[src/rtl/regfile_wb_arbiter_if.sv]
// Writeback arbiter bus bundle: the pipeline (A) and long-latency (B) writeback
// requests, long-latency issue, decode busy checks, the regfile write port and
// the conflict performance counter.
// master: the requesters / regfile side; slave: the arbiter.
interface regfile_wb_arbiter_if #(
  parameter int ADDR_W = 5,
  parameter int DATA_W = 64
);
  logic              a_valid;
  logic [ADDR_W-1:0] a_addr;
  logic [DATA_W-1:0] a_data;
  logic              a_ready;

  logic              b_valid;
  logic [ADDR_W-1:0] b_addr;
  logic [DATA_W-1:0] b_data;
  logic              b_ready;

  logic              iss_valid;
  logic [ADDR_W-1:0] iss_rd;
  logic              iss_ready;

  logic [ADDR_W-1:0] chk_addr1;
  logic [ADDR_W-1:0] chk_addr2;
  logic              chk_busy1;
  logic              chk_busy2;

  logic              rf_we;
  logic [ADDR_W-1:0] rf_waddr;
  logic [DATA_W-1:0] rf_wdata;

  logic [31:0]       perf_conflicts;

  modport master (
    output a_valid, a_addr, a_data,
    input  a_ready,
    output b_valid, b_addr, b_data,
    input  b_ready,
    output iss_valid, iss_rd,
    input  iss_ready,
    output chk_addr1, chk_addr2,
    input  chk_busy1, chk_busy2,
    input  rf_we, rf_waddr, rf_wdata,
    input  perf_conflicts
  );

  modport slave (
    input  a_valid, a_addr, a_data,
    output a_ready,
    input  b_valid, b_addr, b_data,
    output b_ready,
    input  iss_valid, iss_rd,
    output iss_ready,
    input  chk_addr1, chk_addr2,
    output chk_busy1, chk_busy2,
    output rf_we, rf_waddr, rf_wdata,
    output perf_conflicts
  );
endinterface

[src/rtl/regfile_wb_arbiter.sv]
// Regfile writeback arbiter.
// Shares the single regfile write port between the in-order pipeline writeback
// (A, priority) and the long-latency unit writeback (B, starvation-protected),
// and keeps a busy scoreboard of long-latency destinations for decode RAW stalls.
// Optional build macro: WB_ARB_PERF_EN enables the 32-bit conflict counter;
// without it perf_conflicts is tied to zero.
module regfile_wb_arbiter #(
  parameter int STARVE_MAX = 4,
  parameter int ADDR_W     = 5,
  parameter int DATA_W     = 64
) (
  input  logic                 clk,
  input  logic                 rst,
  regfile_wb_arbiter_if.slave  bus
);

  localparam int         NREG       = 1 << ADDR_W;
  localparam logic [3:0] STARVE_LIM = 4'(STARVE_MAX);

  logic [3:0]        r_starve_cnt;
  logic [3:0]        w_starve_nxt;
  logic [NREG-1:0]   r_busy;
  logic [NREG-1:0]   w_busy_nxt;

  logic              w_a_grant;
  logic              w_b_grant;
  logic              w_iss_ready;

  logic              r_we_p1;
  logic [ADDR_W-1:0] r_waddr_p1;
  logic [DATA_W-1:0] r_wdata_p1;
  logic              w_we_nxt;
  logic [ADDR_W-1:0] w_waddr_nxt;
  logic [DATA_W-1:0] w_wdata_nxt;

  // Grant selection: A wins unless B has been refused STARVE_MAX cycles; nothing granted in reset
  always_comb begin
    w_b_grant   = !rst && bus.b_valid && (!bus.a_valid || (r_starve_cnt == STARVE_LIM));
    w_a_grant   = !rst && bus.a_valid && !w_b_grant;
    w_iss_ready = !r_busy[bus.iss_rd];
  end

  assign bus.a_ready   = w_a_grant;
  assign bus.b_ready   = w_b_grant;
  assign bus.iss_ready = w_iss_ready;
  assign bus.chk_busy1 = r_busy[bus.chk_addr1];
  assign bus.chk_busy2 = r_busy[bus.chk_addr2];

  // Starvation count: climbs while B waits (saturating), drops to 0 on B grant or B idle
  always_comb begin
    w_starve_nxt = '0;
    if (bus.b_valid && !w_b_grant) begin
      if (r_starve_cnt < STARVE_LIM) begin
        w_starve_nxt = r_starve_cnt + 4'd1;
      end else begin
        w_starve_nxt = r_starve_cnt;
      end
    end
  end

  // Write-port mux: the granted request is staged; address 0 is acknowledged but never written
  always_comb begin
    w_we_nxt    = 1'b0;
    w_waddr_nxt = r_waddr_p1;
    w_wdata_nxt = r_wdata_p1;
    if (w_b_grant && (bus.b_addr != '0)) begin
      w_we_nxt    = 1'b1;
      w_waddr_nxt = bus.b_addr;
      w_wdata_nxt = bus.b_data;
    end else if (w_a_grant && (bus.a_addr != '0)) begin
      w_we_nxt    = 1'b1;
      w_waddr_nxt = bus.a_addr;
      w_wdata_nxt = bus.a_data;
    end
  end

  // Scoreboard update: B grant clears, accepted issue sets afterwards so a same-register set wins
  always_comb begin
    w_busy_nxt = r_busy;
    if (w_b_grant) begin
      w_busy_nxt[bus.b_addr] = 1'b0;
    end
    if (bus.iss_valid && w_iss_ready && (bus.iss_rd != '0)) begin
      w_busy_nxt[bus.iss_rd] = 1'b1;
    end
    w_busy_nxt[0] = 1'b0;
  end

  // Control state: starvation counter and scoreboard
  always_ff @(posedge clk) begin
    if (rst) begin
      r_starve_cnt <= '0;
      r_busy       <= '0;
    end else begin
      r_starve_cnt <= w_starve_nxt;
      r_busy       <= w_busy_nxt;
    end
  end

  // Write register stage: regfile port driven one cycle after the grant
  always_ff @(posedge clk) begin
    if (rst) begin
      r_we_p1    <= 1'b0;
      r_waddr_p1 <= '0;
      r_wdata_p1 <= '0;
    end else begin
      r_we_p1    <= w_we_nxt;
      r_waddr_p1 <= w_waddr_nxt;
      r_wdata_p1 <= w_wdata_nxt;
    end
  end

  assign bus.rf_we    = r_we_p1;
  assign bus.rf_waddr = r_waddr_p1;
  assign bus.rf_wdata = r_wdata_p1;

`ifdef WB_ARB_PERF_EN
  logic [31:0] r_perf_cnt;

  // Conflict counter: cycles with both writeback sources requesting, wraps naturally
  always_ff @(posedge clk) begin
    if (rst) begin
      r_perf_cnt <= '0;
    end else if (bus.a_valid && bus.b_valid) begin
      r_perf_cnt <= r_perf_cnt + 32'd1;
    end
  end

  assign bus.perf_conflicts = r_perf_cnt;
`else
  assign bus.perf_conflicts = '0;
`endif

endmodule

[src/flat_wrapper.sv]
// flat-port wrapper written by rule: the top's interface ports become plain ports
module regfile_wb_arbiter_flat 
#(
  parameter int STARVE_MAX = 4,
  parameter int ADDR_W     = 5,
  parameter int DATA_W     = 64
)
  (clk, rst, bus_a_valid, bus_a_addr, bus_a_data, bus_a_ready, bus_b_valid, bus_b_addr, bus_b_data, bus_b_ready, bus_iss_valid, bus_iss_rd, bus_iss_ready, bus_chk_addr1, bus_chk_addr2, bus_chk_busy1, bus_chk_busy2, bus_rf_we, bus_rf_waddr, bus_rf_wdata, bus_perf_conflicts);
  regfile_wb_arbiter_if #(.ADDR_W(ADDR_W), .DATA_W(DATA_W)) bus_i ();
  input  logic clk;
  input  logic rst;
  input wire logic [$bits(bus_i.a_valid)-1:0] bus_a_valid;
  input wire logic [$bits(bus_i.a_addr)-1:0] bus_a_addr;
  input wire logic [$bits(bus_i.a_data)-1:0] bus_a_data;
  output wire logic [$bits(bus_i.a_ready)-1:0] bus_a_ready;
  input wire logic [$bits(bus_i.b_valid)-1:0] bus_b_valid;
  input wire logic [$bits(bus_i.b_addr)-1:0] bus_b_addr;
  input wire logic [$bits(bus_i.b_data)-1:0] bus_b_data;
  output wire logic [$bits(bus_i.b_ready)-1:0] bus_b_ready;
  input wire logic [$bits(bus_i.iss_valid)-1:0] bus_iss_valid;
  input wire logic [$bits(bus_i.iss_rd)-1:0] bus_iss_rd;
  output wire logic [$bits(bus_i.iss_ready)-1:0] bus_iss_ready;
  input wire logic [$bits(bus_i.chk_addr1)-1:0] bus_chk_addr1;
  input wire logic [$bits(bus_i.chk_addr2)-1:0] bus_chk_addr2;
  output wire logic [$bits(bus_i.chk_busy1)-1:0] bus_chk_busy1;
  output wire logic [$bits(bus_i.chk_busy2)-1:0] bus_chk_busy2;
  output wire logic [$bits(bus_i.rf_we)-1:0] bus_rf_we;
  output wire logic [$bits(bus_i.rf_waddr)-1:0] bus_rf_waddr;
  output wire logic [$bits(bus_i.rf_wdata)-1:0] bus_rf_wdata;
  output wire logic [$bits(bus_i.perf_conflicts)-1:0] bus_perf_conflicts;
  assign bus_i.a_valid = bus_a_valid;
  assign bus_i.a_addr = bus_a_addr;
  assign bus_i.a_data = bus_a_data;
  assign bus_a_ready = bus_i.a_ready;
  assign bus_i.b_valid = bus_b_valid;
  assign bus_i.b_addr = bus_b_addr;
  assign bus_i.b_data = bus_b_data;
  assign bus_b_ready = bus_i.b_ready;
  assign bus_i.iss_valid = bus_iss_valid;
  assign bus_i.iss_rd = bus_iss_rd;
  assign bus_iss_ready = bus_i.iss_ready;
  assign bus_i.chk_addr1 = bus_chk_addr1;
  assign bus_i.chk_addr2 = bus_chk_addr2;
  assign bus_chk_busy1 = bus_i.chk_busy1;
  assign bus_chk_busy2 = bus_i.chk_busy2;
  assign bus_rf_we = bus_i.rf_we;
  assign bus_rf_waddr = bus_i.rf_waddr;
  assign bus_rf_wdata = bus_i.rf_wdata;
  assign bus_perf_conflicts = bus_i.perf_conflicts;
  regfile_wb_arbiter #(.STARVE_MAX(STARVE_MAX), .ADDR_W(ADDR_W), .DATA_W(DATA_W)) u_core (.clk(clk), .rst(rst), .bus(bus_i));
endmodule
[config.mk]
export PLATFORM = asap7
export DESIGN_NAME = regfile_wb_arbiter_flat
export DESIGN_NICKNAME = d
export VERILOG_FILES = /design/src/rtl/regfile_wb_arbiter_if.sv /design/src/rtl/regfile_wb_arbiter.sv /design/src/flat_wrapper.sv
export SDC_FILE = /design/constraint.sdc
export NUM_CORES = 1
export LEC_CHECK = 0
export BUFFER_PORTS_ARGS = -buffer_cell BUFx4_ASAP7_75t_R
export CAP_MARGIN = 10
export CORE_MARGIN = 3
export CORE_UTILIZATION = 52
export CORNER = BC
export DETAILED_ROUTE_END_ITERATION = 8
export PLACE_DENSITY = 0.85
export SLEW_MARGIN = 5
export SYNTH_ARGS = -nofsm -noshare
export SYNTH_HDL_FRONTEND = slang
export SYNTH_SLANG_ARGS = --single-unit
[constraint.sdc]
# times in ps, capacitances in fF
create_clock -name clk -period 670 [get_ports clk]
set_clock_uncertainty 20 [all_clocks]
set_input_delay 67 -clock clk [delete_from_list [all_inputs] [get_ports clk]]
set_output_delay 67 -clock clk [all_outputs]
set_load 2 [all_outputs]
---- Word-level counts from Yosys, hierarchy flattened ----
Index checks and enable logic that the tools add are counted.
word-level totals
  output and inout port bits .............. 107
  bits in registers ....................... 106
  logic and storage cells ................. 58
cells by class
  eq/ne operators ......................... 1
  add/sub/neg operators ................... 1
  bitwise operators ....................... 4
  reductions and logical operators ........ 21
  mux-type cells .......................... 18
  order comparisons ....................... 7
operators by type and width
  kind                                                                number
  two-way mux 64 bit                                                  2
  two-way mux 32 bit                                                  2
  AND 32 bit                                                          1
  NOT 32 bit                                                          1
  bitwise OR 32 bit                                                   1
  less-than comparator 5 x 6 -> 1 bit (second input constant)         4
  binary-select mux 1 bit (select 5 bit)                              3
  nonzero test 5 bit                                                  3
  logical AND 1 bit                                                   11
  demux 1 bit (select 5 bit)                                          2
  greater-or-equal comparator 5 x 1 -> 1 bit (second input constant)  2
  two-way mux 5 bit                                                   2
  two-way mux 1 bit                                                   7
  adder 4 x 1 -> 4 bit (second input constant)                        1
  == test 4 x 3 -> 1 bit (second input constant)                      1
  logical NOT 1 bit                                                   4
  less-than comparator 4 x 3 -> 1 bit (second input constant)         1
  nonzero test 2 bit                                                  1
  OR reduction 2 bit                                                  1
  logical OR 1 bit                                                    1
  NOT 1 bit                                                           1

---- Logic depth before layout (Yosys ltp) ----
Gate-level depths: netlist of the first run.
  word-level depth ........................ 9
  depth in mapped cells ................... 9
  gate-level depth less buffers ........... 7

---- Worst setup path before layout of the first run ----
OpenSTA, ideal clock, no wires.
  path type ............................... input to output
  start point ............................. in bus_iss_rd[1]
  end point ............................... out bus_iss_ready
  path buffers ............................ 3
  data arrival time ....................... 215.1 ps
  stages on the path ...................... 8
  data required time ...................... 583.0 ps
  setup slack ............................. 367.9 ps
  cell sequence ........................... BUFx12f > BUFx12f > OA211x2 > OA211x2 > OR4x1 > NOR3x1 > BUFx6f > AND2x2
between the ends
  cells in the longest elaborated chain, start to end .. 3
RTL lines
  item                                     RTL line                  text
  start, declared                          flat_wrapper.sv:21        input wire logic [$bits(bus_i.iss_rd)-1:0] bus_iss_rd;
  binary-select mux 1 bit (select 5 bit)   regfile_wb_arbiter.sv:40  w_iss_ready = !r_busy[bus.iss_rd];
  two-way mux 1 bit (not written as such)  regfile_wb_arbiter.sv:40
  logical NOT 1 bit                        regfile_wb_arbiter.sv:40
  end, declared                            flat_wrapper.sv:22        output wire logic [$bits(bus_i.iss_ready)-1:0] bus_iss_ready;
Every way passes these cells. The select of a mux whose other input is x is not followed.

---- Final worst setup path of the first run ----
  start point ............................. reg u_core.r_starve_cnt[3]
  end point ............................... out bus_b_ready
between the ends
  cells in the longest elaborated chain, start to end .. 3
RTL lines
  item                    RTL line                  text
  start, declared         regfile_wb_arbiter.sv:20  logic [3:0] r_starve_cnt;
  start signal, assigned  regfile_wb_arbiter.sv:95  r_starve_cnt <= w_starve_nxt;
  == test 4 x 3 -> 1 bit  regfile_wb_arbiter.sv:38  w_b_grant = !rst && bus.b_valid && (!bus.a_valid || (r_starve_cnt == STARVE_LIM));
  logical OR 1 bit        regfile_wb_arbiter.sv:38
  logical AND 1 bit       regfile_wb_arbiter.sv:38
  end, declared           flat_wrapper.sv:19        output wire logic [$bits(bus_i.b_ready)-1:0] bus_b_ready;
Every way passes these cells.

==> results of run 1 <==
-- cells by family (layout without fill, tap and decap cells) --
| family | after synthesis | count (layout) | synth area share (%) |
|---|---|---|---|
| XOR/XNOR | 1 | 1 | 0.169 |
| buffers and inverters | 210 | 364 | 13.3 |
| AND/OR/NAND/NOR | 269 | 269 | 25.5 |
| flip-flops | 105 | 105 | 32.3 |
| other | 1 | 32 | 0.0461 |
| AO/OA/AOI/OAI | 249 | 249 | 28.7 |
-- through the flow --
stage | std cells | hold WS, ps | setup slack, ps | power, W | util, %
5_1_grt | 1118 | 4.51 | 248 | 0.000609 | 66.1
6_report | 1118 | 7.87 | 259 | 0.000595 | 66.1
3_5_place_dp | 1102 | 23.2 | 279 | 0.000448 | 65.0
2_1_floorplan | 866 | 21.2 | 368 | 0.000382 | -
3_3_place_gp | 1102 | 22.9 | 280 | 0.000448 | 65.0
4_1_cts | 1118 | 5.51 | 261 | 0.000594 | 66.1
-- power by group through the flow --
stage	clock [W]	combinational [W]	sequential (W)
3_5_place_dp	0	0.000175	0.000274
2_1_floorplan	0	0.000109	0.000273
4_1_cts	0.000154	0.000175	0.000265
5_1_grt	0.000160	0.000183	0.000266
3_3_place_gp	0	0.000174	0.000274
6_report	0.000154	0.000176	0.000265
-- placed cells by master, fill, tap and decap left out, drive strengths merged --
cell type	n
AND2	10
AND3	96
AND4	1
AND5	6
AO21	68
AO22	10
AO221	3
AO32	18
AOI21	20
AOI22	1
BUF	248
DFFHQN	105
INV	116
NAND2	126
NOR2	4
NOR3	3
OA21	8
OA211	120
OAI21	1
OR3	19
OR4	2
OR5	2
TIELO	32
XNOR2	1
-- routing by layer --
layer	vias to the layer above	track usage (%)	share of wire, %
M1	3195	-	-
M2	4146	15.7	30
M3	645	13.9	39
M4	152	8.96	22
M5	0	5.35	9.9
M6	0	0	0
M7	-	0	0
-- cell type report --
type	count	area (um2)	area share, %
multi-input cells	519	51.7	43.9
flip-flops and latches	105	30.6	26.0
repair buffers	236	24.1	20.5
inverters	112	4.93	4.19
well taps	98	2.86	2.43
clock buffers	12	1.71	1.45
tie cells	32	1.40	1.19
clock inverters	4	0.365	0.310
-- path summary, 6_finish.rpt --
kind / from / to / slack, ps / cells after the start
worst max register to register: u_core.r_starve_cnt[3] / u_core.bus.rf_wdata[42] / 306 / 7
worst min-delay path: rst / u_core.r_busy[4] / 8 / 2
worst min register to register: u_core.r_starve_cnt[2] / u_core.r_starve_cnt[2] / 24 / 1
worst max-delay path: u_core.r_starve_cnt[3] / bus_b_ready / 259 / 6
-- flip-flops by register name (all words and copies together), names as in the netlist --
name	flops
u_core.bus.rf_we	1
u_core.r_starve_cnt	4
u_core.r_busy	31
u_core.bus.rf_wdata	64
u_core.bus.rf_waddr	5
==> key figures, run 1 <==
Run status
  • Status: finished with violations
  • Failing checks: slew limit

Detailed routing
  • Via count: between 8k and 9k
  • Wire length on M2: about 860 um
  • M4 WL post-DR: 638 um
  • Drt pass-1 iters: 4
  • Vias/cell: a little over 7
  • Total Wirelength: between 2 and 3 mm
  • DRC Markers: 0
  • Initial DRC Count: a little over 300
  • Post-DRT Antenna Nets: 0
  • Routed len/inst: around 2.6 um
  • M3 Wirelength: around 1.1 mm

Clocking
  • Root Driver: BUFx4
  • CTS tree: built
  • H-tree levels: 3
  • Post-CTS Setup Bufs: 0
  • CTS Buffer Depth: 2
  • Clock buffer count from CTS: 9
  • CTS sink cnt: between 100 and 150
  • Clock transition at path regs: ~23 ps
  • Resized cells post-CTS: 0
  • Post-cts hold buffer count: 0
  • Worst skew pair latency: 51 ps

Floorplan
  • Die H: between 15 and 20 um
  • Die ar.: 381 um2
  • Die W: 19.5 um
  • I/O Pins: 265
  • Starting density of the core: between 50 and 60%
  • Rows: 49
  • Area of the core: 178 um2

Setup path
  • Delay-heaviest family, CP: simple AND/OR/NAND/NOR gates
  • Type of origin of the critical path: flop
  • Critical Path AT: 324 ps
  • CP endpoint kind: output port
  • Req. time, crit path: 583 ps
  • CP max stage cell: NOR3x1
  • WS Path Type: reg -> out
  • Slowest stage delay, CP: 55 ps
  • Buffers plus inverters on the worst setup path: 3
  • Crit path max fanout: 55
  • Critical Path, Cell by Cell: INVx1, OR4x1, AND2x2, NOR3x1, BUFx3, BUFx4

STA
  • Worst-margin pin slew: about 320 ps
  • Rel. slew slack: -1.27%
  • Post-Route Setup TNS: 0 ps
  • Count of final setup violators: 0
  • Fmax: 2440 MHz
  • Final Hold Fails: 0
  • Max-slew violation count: 20
  • Final Cycle Share: 61.3%
  • Fin crit period: 411 ps
  • RSZ-0062 raised after global routing: no

Synth
  • #FFs+latches synth: about 110
  • Mapped Cells: 835
  • Top-count cell post-synth: NAND2x1
  • Top-area cell type share of the netlist area: 32.3%
  • Asr flop ratio synth: 0%
  • Post-synthesis cell area: about 95 um2
  • Post-Syn Area per Cell: between 0.1 and 0.15 um2
  • Top post-synthesis cells by count: NAND2x1, OA211x2, INVx1
  • Ys Warns: 1
  • Top_reg_cell synth: DFFHQNx1
  • Dominant cell type by area after synthesis: DFFHQNx1
  • Synth top area cells: DFFHQNx1, OA211x2, NAND2x1
  • Unique masters post-synth: 31
  • Register area share after synthesis: roughly 32%

Pwr
  • Pint: roughly 0.00042 W
  • IR drop worst, VDD: 0.00228 V
  • Power Density: between 5000 and 6000 mW/mm2
  • Leak: between 70 and 80 nW
  • Combinational fraction of design power: approximately 30%
  • Net Sw Frac: 28.8%
  • Clock group share of total power: between 20% and 30%
  • Seq pwr share: 44.5%
  • P_sw: approximately 0.00017 W

Finish
  • Antenna fix cells: 0
  • Final nets: about 1.2k
  • Filler cell count: between 900 and 1k
  • Fraction of layout cells with a size suffix above 1: 39.1%
  • Syn-to-layout area delta: 24.0%
  • Non-Filler Cell Area, Final: roughly 120 um2

Place
  • # port buffers: 232
  • DP HPWL: about 2.4 mm
  • DP Area: ~120 um2
  • GPL Wtd Cong: roughly 0.55

Global routing
  • Gr ovfl total: 0
  • Overall Global Routing Usage: 8.74%
  • Largest net degree at the start of global routing: about 110
  • Vias in the first global route: about 7.4k
  • Global-route wire length before repair: approximately 4.2 mm

Min path
  • Hold WC Path Type: in -> reg

Job
  • Max-cap violations: 0
Note: power is estimated with default switching activity, not from simulation.
==> run 2, diff against run 1 <==
ABC_AREA = 1   (was not set)
PLACE_DENSITY = 0.83   (was 0.85)
clock period = 415 ps   (was 670 ps; I/O delays follow)
==> run 2 against run 1 <==
  * The run now ends clean
  * Final cell count grew 27%
  * Register-to-register slack lost 210 ps
  * Power grew 70%
  * Critical path type is now reg -> reg
==> key figures, run 2 <==
Run status
  • Status: complete, no violations

Floorplan
  • Starting density of the core: 53.3%
  • Area of the core: 208 um2
  • Die H: 20.6 um
  • Die W: a little over 20 um
  • Rows: 53
  • I/O Pins: 265
  • Die ar.: approximately 420 um2

Synth
  • Top-area cell type share of the netlist area: between 20% and 30%
  • Synth top area cells: DFFHQNx1, AOI21x1, AO21x1
  • Register area share after synthesis: 27.6%
  • Post-Syn Area per Cell: roughly 0.12 um2
  • Asr flop ratio synth: 0%
  • Top post-synthesis cells by count: AOI21x1, AO21x1, INVx1
  • Unique masters post-synth: 30
  • Top-count cell post-synth: AOI21x1
  • Mapped Cells: between 900 and 1k
  • Post-synthesis cell area: roughly 110 um2
  • #FFs+latches synth: roughly 110
  • Dominant cell type by area after synthesis: DFFHQNx1
  • Top_reg_cell synth: DFFHQNx1
  • Ys Warns: 1

Finish
  • Antenna fix cells: 0
  • Max reg flops: 64
  • Multi-input gate area: 66.5 um2
  • Syn-to-layout area delta: 33.0%
  • Filler cell count: 1,004
  • Most frequent cells in the layout: BUFx4, AOI21x1, BUFx2
  • Final nets: roughly 1.5k
  • Fraction of layout cells with a size suffix above 1: between 40% and 50%
  • Most common cell after layout, fill and taps aside: BUFx4
  • Register area: between 30 and 40 um2

Global routing
  • Gr ovfl total: 0
  • Global-route wire length before repair: 5.29 mm
  • Largest net degree at the start of global routing: approximately 100
  • Overall Global Routing Usage: 9.83%
  • Vias in the first global route: ~9.5k

Setup path
  • Reg2Reg Depth: 10
  • WS Path Type: reg -> reg
  • Type of origin of the critical path: flop
  • Req. time, crit path: approximately 430 ps
  • CP endpoint kind: flop
  • Worst reg-to-reg setup slack: 95 ps
  • Crit path max fanout: 42
  • Worst R2R End: u_core.bus.rf_wdata[30]
  • Reg2reg start: u_core.r_starve_cnt[3]
  • Critical Path AT: approximately 340 ps

Clocking
  • Root Driver: BUFx4
  • CTS Buffer Depth: 2
  • Clock buffer count from CTS: 9
  • Worst skew pair latency: between 50 and 60 ps
  • H-tree levels: 3
  • CTS sink cnt: 105
  • Clock transition at path regs: between 20 and 25 ps
  • Resized cells post-CTS: 0
  • CTS tree: built

Pwr
  • Seq pwr share: a little over two fifths
  • Clock group share of total power: between 20% and 30%
  • Pint: approximately 0.0007 W
  • IR drop worst, VDD: between 0.002 and 0.0025 V
  • Leak: around 90 nW
  • Power Density: between 6000 and 7000 mW/mm2
  • P_sw: roughly 0.00032 W
  • Net Sw Frac: 31.6%
  • Overall power: between 0.001 and 0.0015 W
  • Combinational fraction of design power: 35.3%

Detailed routing
  • Via count: approximately 9.5k
  • DRC Markers: 0
  • Vias/cell: between 6 and 7
  • Routed len/inst: between 2 and 3 um
  • Drt pass-1 iters: 4
  • Total Wirelength: about 3.5 mm
  • Initial DRC Count: 210
  • Post-DRT Antenna Nets: 0

Place
  • GPL Wtd Cong: 0.566
  • # port buffers: 232
  • DP HPWL: ~2.6 mm

STA
  • Fin crit period: 320 ps
  • Max-slew violation count: 0
  • Rel. slew slack: 31.1%
  • RSZ-0062 raised after global routing: no
  • Worst-margin pin slew: 221 ps
  • Final Hold Fails: 0
  • Final Cycle Share: between 70% and 80%
  • Fmax: between 3000 and 4000 MHz
  • Post-Route Setup TNS: 0 ps
  • Count of final setup violators: 0

Min path
  • Worst hold endpoint: u_core.bus.rf_waddr[4]
  • Worst Hold Path Cells: 4
  • Worst hold start: bus_a_addr[4]
  • Hold WC Path Type: in -> reg

Job
  • Max-cap violations: 0
run 2: cell count changes in the layout (fill, tap and decap cells not counted), sizes merged, moves of 56 or more:
cell	previous run	this run
AND2	10	92
OA211	120	0
BUF	248	444
AND3	96	31
NOR2	4	60
AO21	68	140
NAND2	126	16
AOI21	20	189
run 2: worst max-delay path by stage:
stage	startpoint	to	slack [ps]	cells after the start
floorplan	bus_b_addr[1]	u_core.bus.rf_wdata[33]	182	9
global placement	bus_b_addr[4]	u_core.bus.rf_wdata[35]	105	10
detailed placement	bus_b_addr[4]	u_core.bus.rf_wdata[29]	103	10
CTS	u_core.r_starve_cnt[3]	u_core.bus.rf_wdata[29]	104	10
global route	u_core.r_starve_cnt[3]	u_core.bus.rf_wdata[30]	83	10
finish	u_core.r_starve_cnt[3]	u_core.bus.rf_wdata[30]	95	10
run 2: logic make-up after synthesis:
family / count (synthesis) / synth area share (%)
simple gates: 237 / 24.1
flops: 105 / 27.6
buf+inv: 210 / 12.3
xor+xnor: 1 / 0.145
compound gates: 373 / 35.7
other cells: 1 / 0.0395
run 2: critical path, stage by stage (launching register included):
cell and delay, ps:
DFFHQNx1 51, NAND2x1 17, OAI21x1 14, NAND2x2 17, NOR2x1 19, BUFx3 37
INVx2 13, BUFx3 50, AOI21x1 15, BUFx2 19, AOI21x1 8
run 2: layer usage:
layer / vias to the layer above / global-route usage, % / wire length, um
M2: 4940 / 16.1 / 995
M3: 620 / 18.8 / 1610
M7: - / 0 / 0
M5: 2 / 5.51 / 326
M1: 3736 / - / -
M6: 0 / 0 / 5
M4: 167 / 8.17 / 605
run 2: layout make-up:
type,count,area share [%]
clock buffer,12,1.08
clock inverter,1,0.0692
inverter,119,3.71
multi-input combinational,611,45.1
sequential,105,20.8
tap,106,2.10
tie,32,0.949
timing repair buffer,432,26.2
run 2: through the flow:
| stage | area, um2 | hold WS (ps) | setup slack [ps] | utilization (%) | std cells |
|---|---|---|---|---|---|
| 6_report | 147 | 3.37 | 94.6 | 70.9 | 1418 |
| 5_1_grt | 147 | 0.778 | 83.2 | 70.9 | 1418 |
| 2_1_floorplan | 112 | 23.8 | 182 | - | 958 |
| 3_3_place_gp | 132 | 25.2 | 105 | 63.5 | 1216 |
| 3_5_place_dp | 132 | 25.3 | 103 | 63.5 | 1216 |
| 4_1_cts | 147 | 1.05 | 104 | 70.8 | 1415 |
run 2: repair_timing:
item / in CTS / in global routing
hold endpoints to repair: 66 / 3
endpoints found under the setup margin: 0 / 0
hold buffers: 186 / 3
setup buffers: 0 / 0
run 2: power by group through the flow:
| stage | clock network, W | logic, W | registers, W |
|---|---|---|---|
| 6_report | 0.000227 | 0.000357 | 0.000428 |
| 5_1_grt | 0.000236 | 0.000370 | 0.000429 |
| 4_1_cts | 0.000227 | 0.000351 | 0.000427 |
| 3_5_place_dp | 0 | 0.000307 | 0.000442 |
| 3_3_place_gp | 0 | 0.000306 | 0.000442 |
| 2_1_floorplan | 0 | 0.000202 | 0.000440 |
==> run 3, diff against run 2 <==
ABC_AREA = 0   (was 1)
PLACE_DENSITY = 0.85   (was 0.83)
clock period = 330 ps   (was 415 ps; I/O delays follow)
==> run 3 against run 2 <==
  * Sequential power up 26%
  * Via count down 8.3%
  * Final cell count down 15%
  * Global-route usage down 0.35 points
  * Critical path type is now reg -> out
  * Non-clock buffer count down 113
  * Critical path depth down 3
  * Sequential cell count unchanged
  * Highest routed layer is now M5
  * Combinational power up 5%
  * Setup slack worse by 72 ps
==> key figures, run 3 (synthesized netlist as in run 1, its figures left out) <==
Run status
  • Status: complete, no violations

Detailed routing
  • DRC Markers: 0
  • Initial DRC Count: 374
  • Post-DRT Antenna Nets: 0
  • M3 Wirelength: between 1 and 1.5 mm
  • Wire length on M2: ~870 um
  • Total Wirelength: between 3 and 4 mm
  • Via count: 8,677
  • Drt pass-1 iters: 4
  • Routed len/inst: roughly 2.6 um
  • M4 WL post-DR: between 600 and 700 um
  • Vias/cell: ~7.2

Global routing
  • Largest net degree at the start of global routing: 106
  • Gr ovfl total: 0
  • Global-route wire length before repair: about 4.6 mm
  • Vias in the first global route: 8,135
  • Overall Global Routing Usage: a little under a tenth

Clocking
  • Post-cts hold buffer count: 66
  • Resized cells post-CTS: 0
  • Worst skew pair latency: 51 ps
  • Clock transition at path regs: roughly 25 ps
  • CTS sink cnt: between 100 and 150
  • Post-CTS Setup Bufs: 0
  • H-tree levels: 3
  • CTS tree: built
  • CTS Buffer Depth: 2
  • Clock buffer count from CTS: 9
  • Root Driver: BUFx4

Setup path
  • Crit path max fanout: 7
  • CP endpoint kind: output port
  • Most used cell, CP: OA211x2
  • Buffers plus inverters on the worst setup path: 1
  • Worst path depth: 7
  • Worst R2R End: u_core.bus.rf_wdata[17]
  • Type of origin of the critical path: flop
  • Slowest stage delay, CP: about 56 ps
  • Delay-heaviest family, CP: simple AND/OR/NAND/NOR gates
  • Reg2Reg Depth: 8
  • Req. time, crit path: about 280 ps
  • Critical Path, Cell by Cell: NAND2x1, OA211x2, OA211x2, OR4x1, NOR3x1, AND2x2, BUFx4
  • Reg2reg start: u_core.r_starve_cnt[3]
  • Critical Path AT: about 250 ps
  • CP max stage cell: DFFHQNx1
  • Worst reg-to-reg setup slack: approximately 55 ps
  • WS Path Type: reg -> out

Pwr
  • Combinational fraction of design power: 31.2%
  • P_sw: 0.000365 W
  • Seq pwr share: between 40% and 50%
  • Pint: 0.000838 W
  • Net Sw Frac: between 30% and 40%
  • IR drop worst, VDD: between 0.003 and 0.004 V
  • Leak: a little under 80 nW
  • Power Density: between 9000 and 10,000 mW/mm2
  • Clock group share of total power: 24.0%

Finish
  • Antenna fix cells: 0
  • Syn-to-layout area delta: 30.7%
  • Final nets: 1,256
  • Filler cell count: slightly below 900
  • Fraction of layout cells with a size suffix above 1: about 44%
  • Most frequent cells in the layout: BUFx4, NAND2x1, OA211x2
  • Most common cell after layout, fill and taps aside: BUFx4
  • Max reg flops: 64

STA
  • Fmax: between 3000 and 4000 MHz
  • Post-Route Setup TNS: 0 ps
  • RSZ-0062 raised after global routing: no
  • Rel. slew slack: around 46%
  • Worst-margin pin slew: about 170 ps
  • Fin crit period: between 300 and 400 ps
  • Smallest hold slack: 2.41 ps
  • Final Cycle Share: 93.2%
  • Max-slew violation count: 0
  • Final Hold Fails: 0
  • Count of final setup violators: 0

Floorplan
  • Die ar.: about 380 um2
  • Area of the core: approximately 180 um2
  • Die H: around 20 um
  • Rows: between 40 and 50
  • Die W: between 15 and 20 um
  • Starting density of the core: 53.3%
  • I/O Pins: 265

Place
  • DP HPWL: about 2.4 mm
  • # port buffers: 232
  • GPL Wtd Cong: around 0.55

Min path
  • Worst Hold Path Cells: 3
  • Hold WC Path Type: in -> reg
  • Worst hold endpoint: u_core.bus.rf_wdata[6]
  • Worst hold start: bus_a_data[6]

Job
  • Max-cap violations: 0
==> run 3: cell types whose count changed in the layout (fill, tap and decap cells not counted), moves of 24 or more <==
cell,previous run,this run
AND2x2,92,10
AND3x1,30,96
AO21x1,140,68
AOI21x1,189,20
BUFx2,189,71
NAND2x1,11,125
NOR2x1,48,4
OA211x2,0,120
OAI21x1,25,1
==> run 3: metrics by stage <==
| stage | total power (W) | instances | area, um2 | utilization (%) | setup WS [ps] |
|---|---|---|---|---|---|
| floorplan | 0.000776 | 866 | 96.3 | - | 81.4 |
| global placement | 0.000909 | 1114 | 117 | 65.7 | 34.3 |
| detailed placement | 0.000911 | 1114 | 117 | 65.7 | 33.7 |
| CTS | 0.00120 | 1196 | 124 | 69.5 | 21.7 |
| global route | 0.00123 | 1201 | 124 | 69.7 | 12.7 |
| finish | 0.00120 | 1201 | 124 | 69.7 | 22.5 |
==> run 3: worst register-to-register path: cells and delay by family (launching register included) <==
family	cells	stage delay, ps
buffers and inverters	2	52
AOI/OAI and AO/OA	2	51
and+or+nand+nor	4	98
DFF	1	46
==> run 3: power by group through the flow <==
| stage | combinational, W | sequential (W) | clock [W] |
|---|---|---|---|
| finish | 0.000376 | 0.000538 | 0.000289 |
| global route | 0.000392 | 0.000540 | 0.000303 |
| CTS | 0.000374 | 0.000538 | 0.000289 |
| detailed placement | 0.000355 | 0.000556 | 0 |
| global placement | 0.000353 | 0.000556 | 0 |
| floorplan | 0.000222 | 0.000554 | 0 |
==> run 3: final cells by class <==
cell class | instances | area [um2] | area share, %
repair buffers | 319 | 30.5 | 24.6
multi-input cells | 519 | 51.7 | 41.7
clock inverters | 5 | 0.773 | 0.623
clock buffers | 11 | 1.27 | 1.02
well taps | 98 | 2.86 | 2.30
tie cells | 32 | 1.40 | 1.13
flip-flops and latches | 105 | 30.6 | 24.7
inverters | 112 | 4.93 | 3.97
==> run 3: per-layer routing <==
metal	part of all wire (%)	track usage, %
M2	28	16.4
M3	39	15.5
M7	0	0
M6	0	0
M4	22	9.49
M5	11	6.34
==> run 3: worst max-delay path by stage <==
stage	from	endpoint	slack, ps
floorplan	u_core.r_starve_cnt[3]	u_core.bus.rf_waddr[3]	81
global placement	bus_iss_rd[0]	u_core.r_busy[29]	34
detailed placement	bus_iss_rd[0]	u_core.r_busy[3]	34
CTS	u_core.r_busy[19]	bus_iss_ready	22
global route	u_core.r_busy[18]	bus_iss_ready	13
finish	u_core.r_busy[23]	bus_iss_ready	23
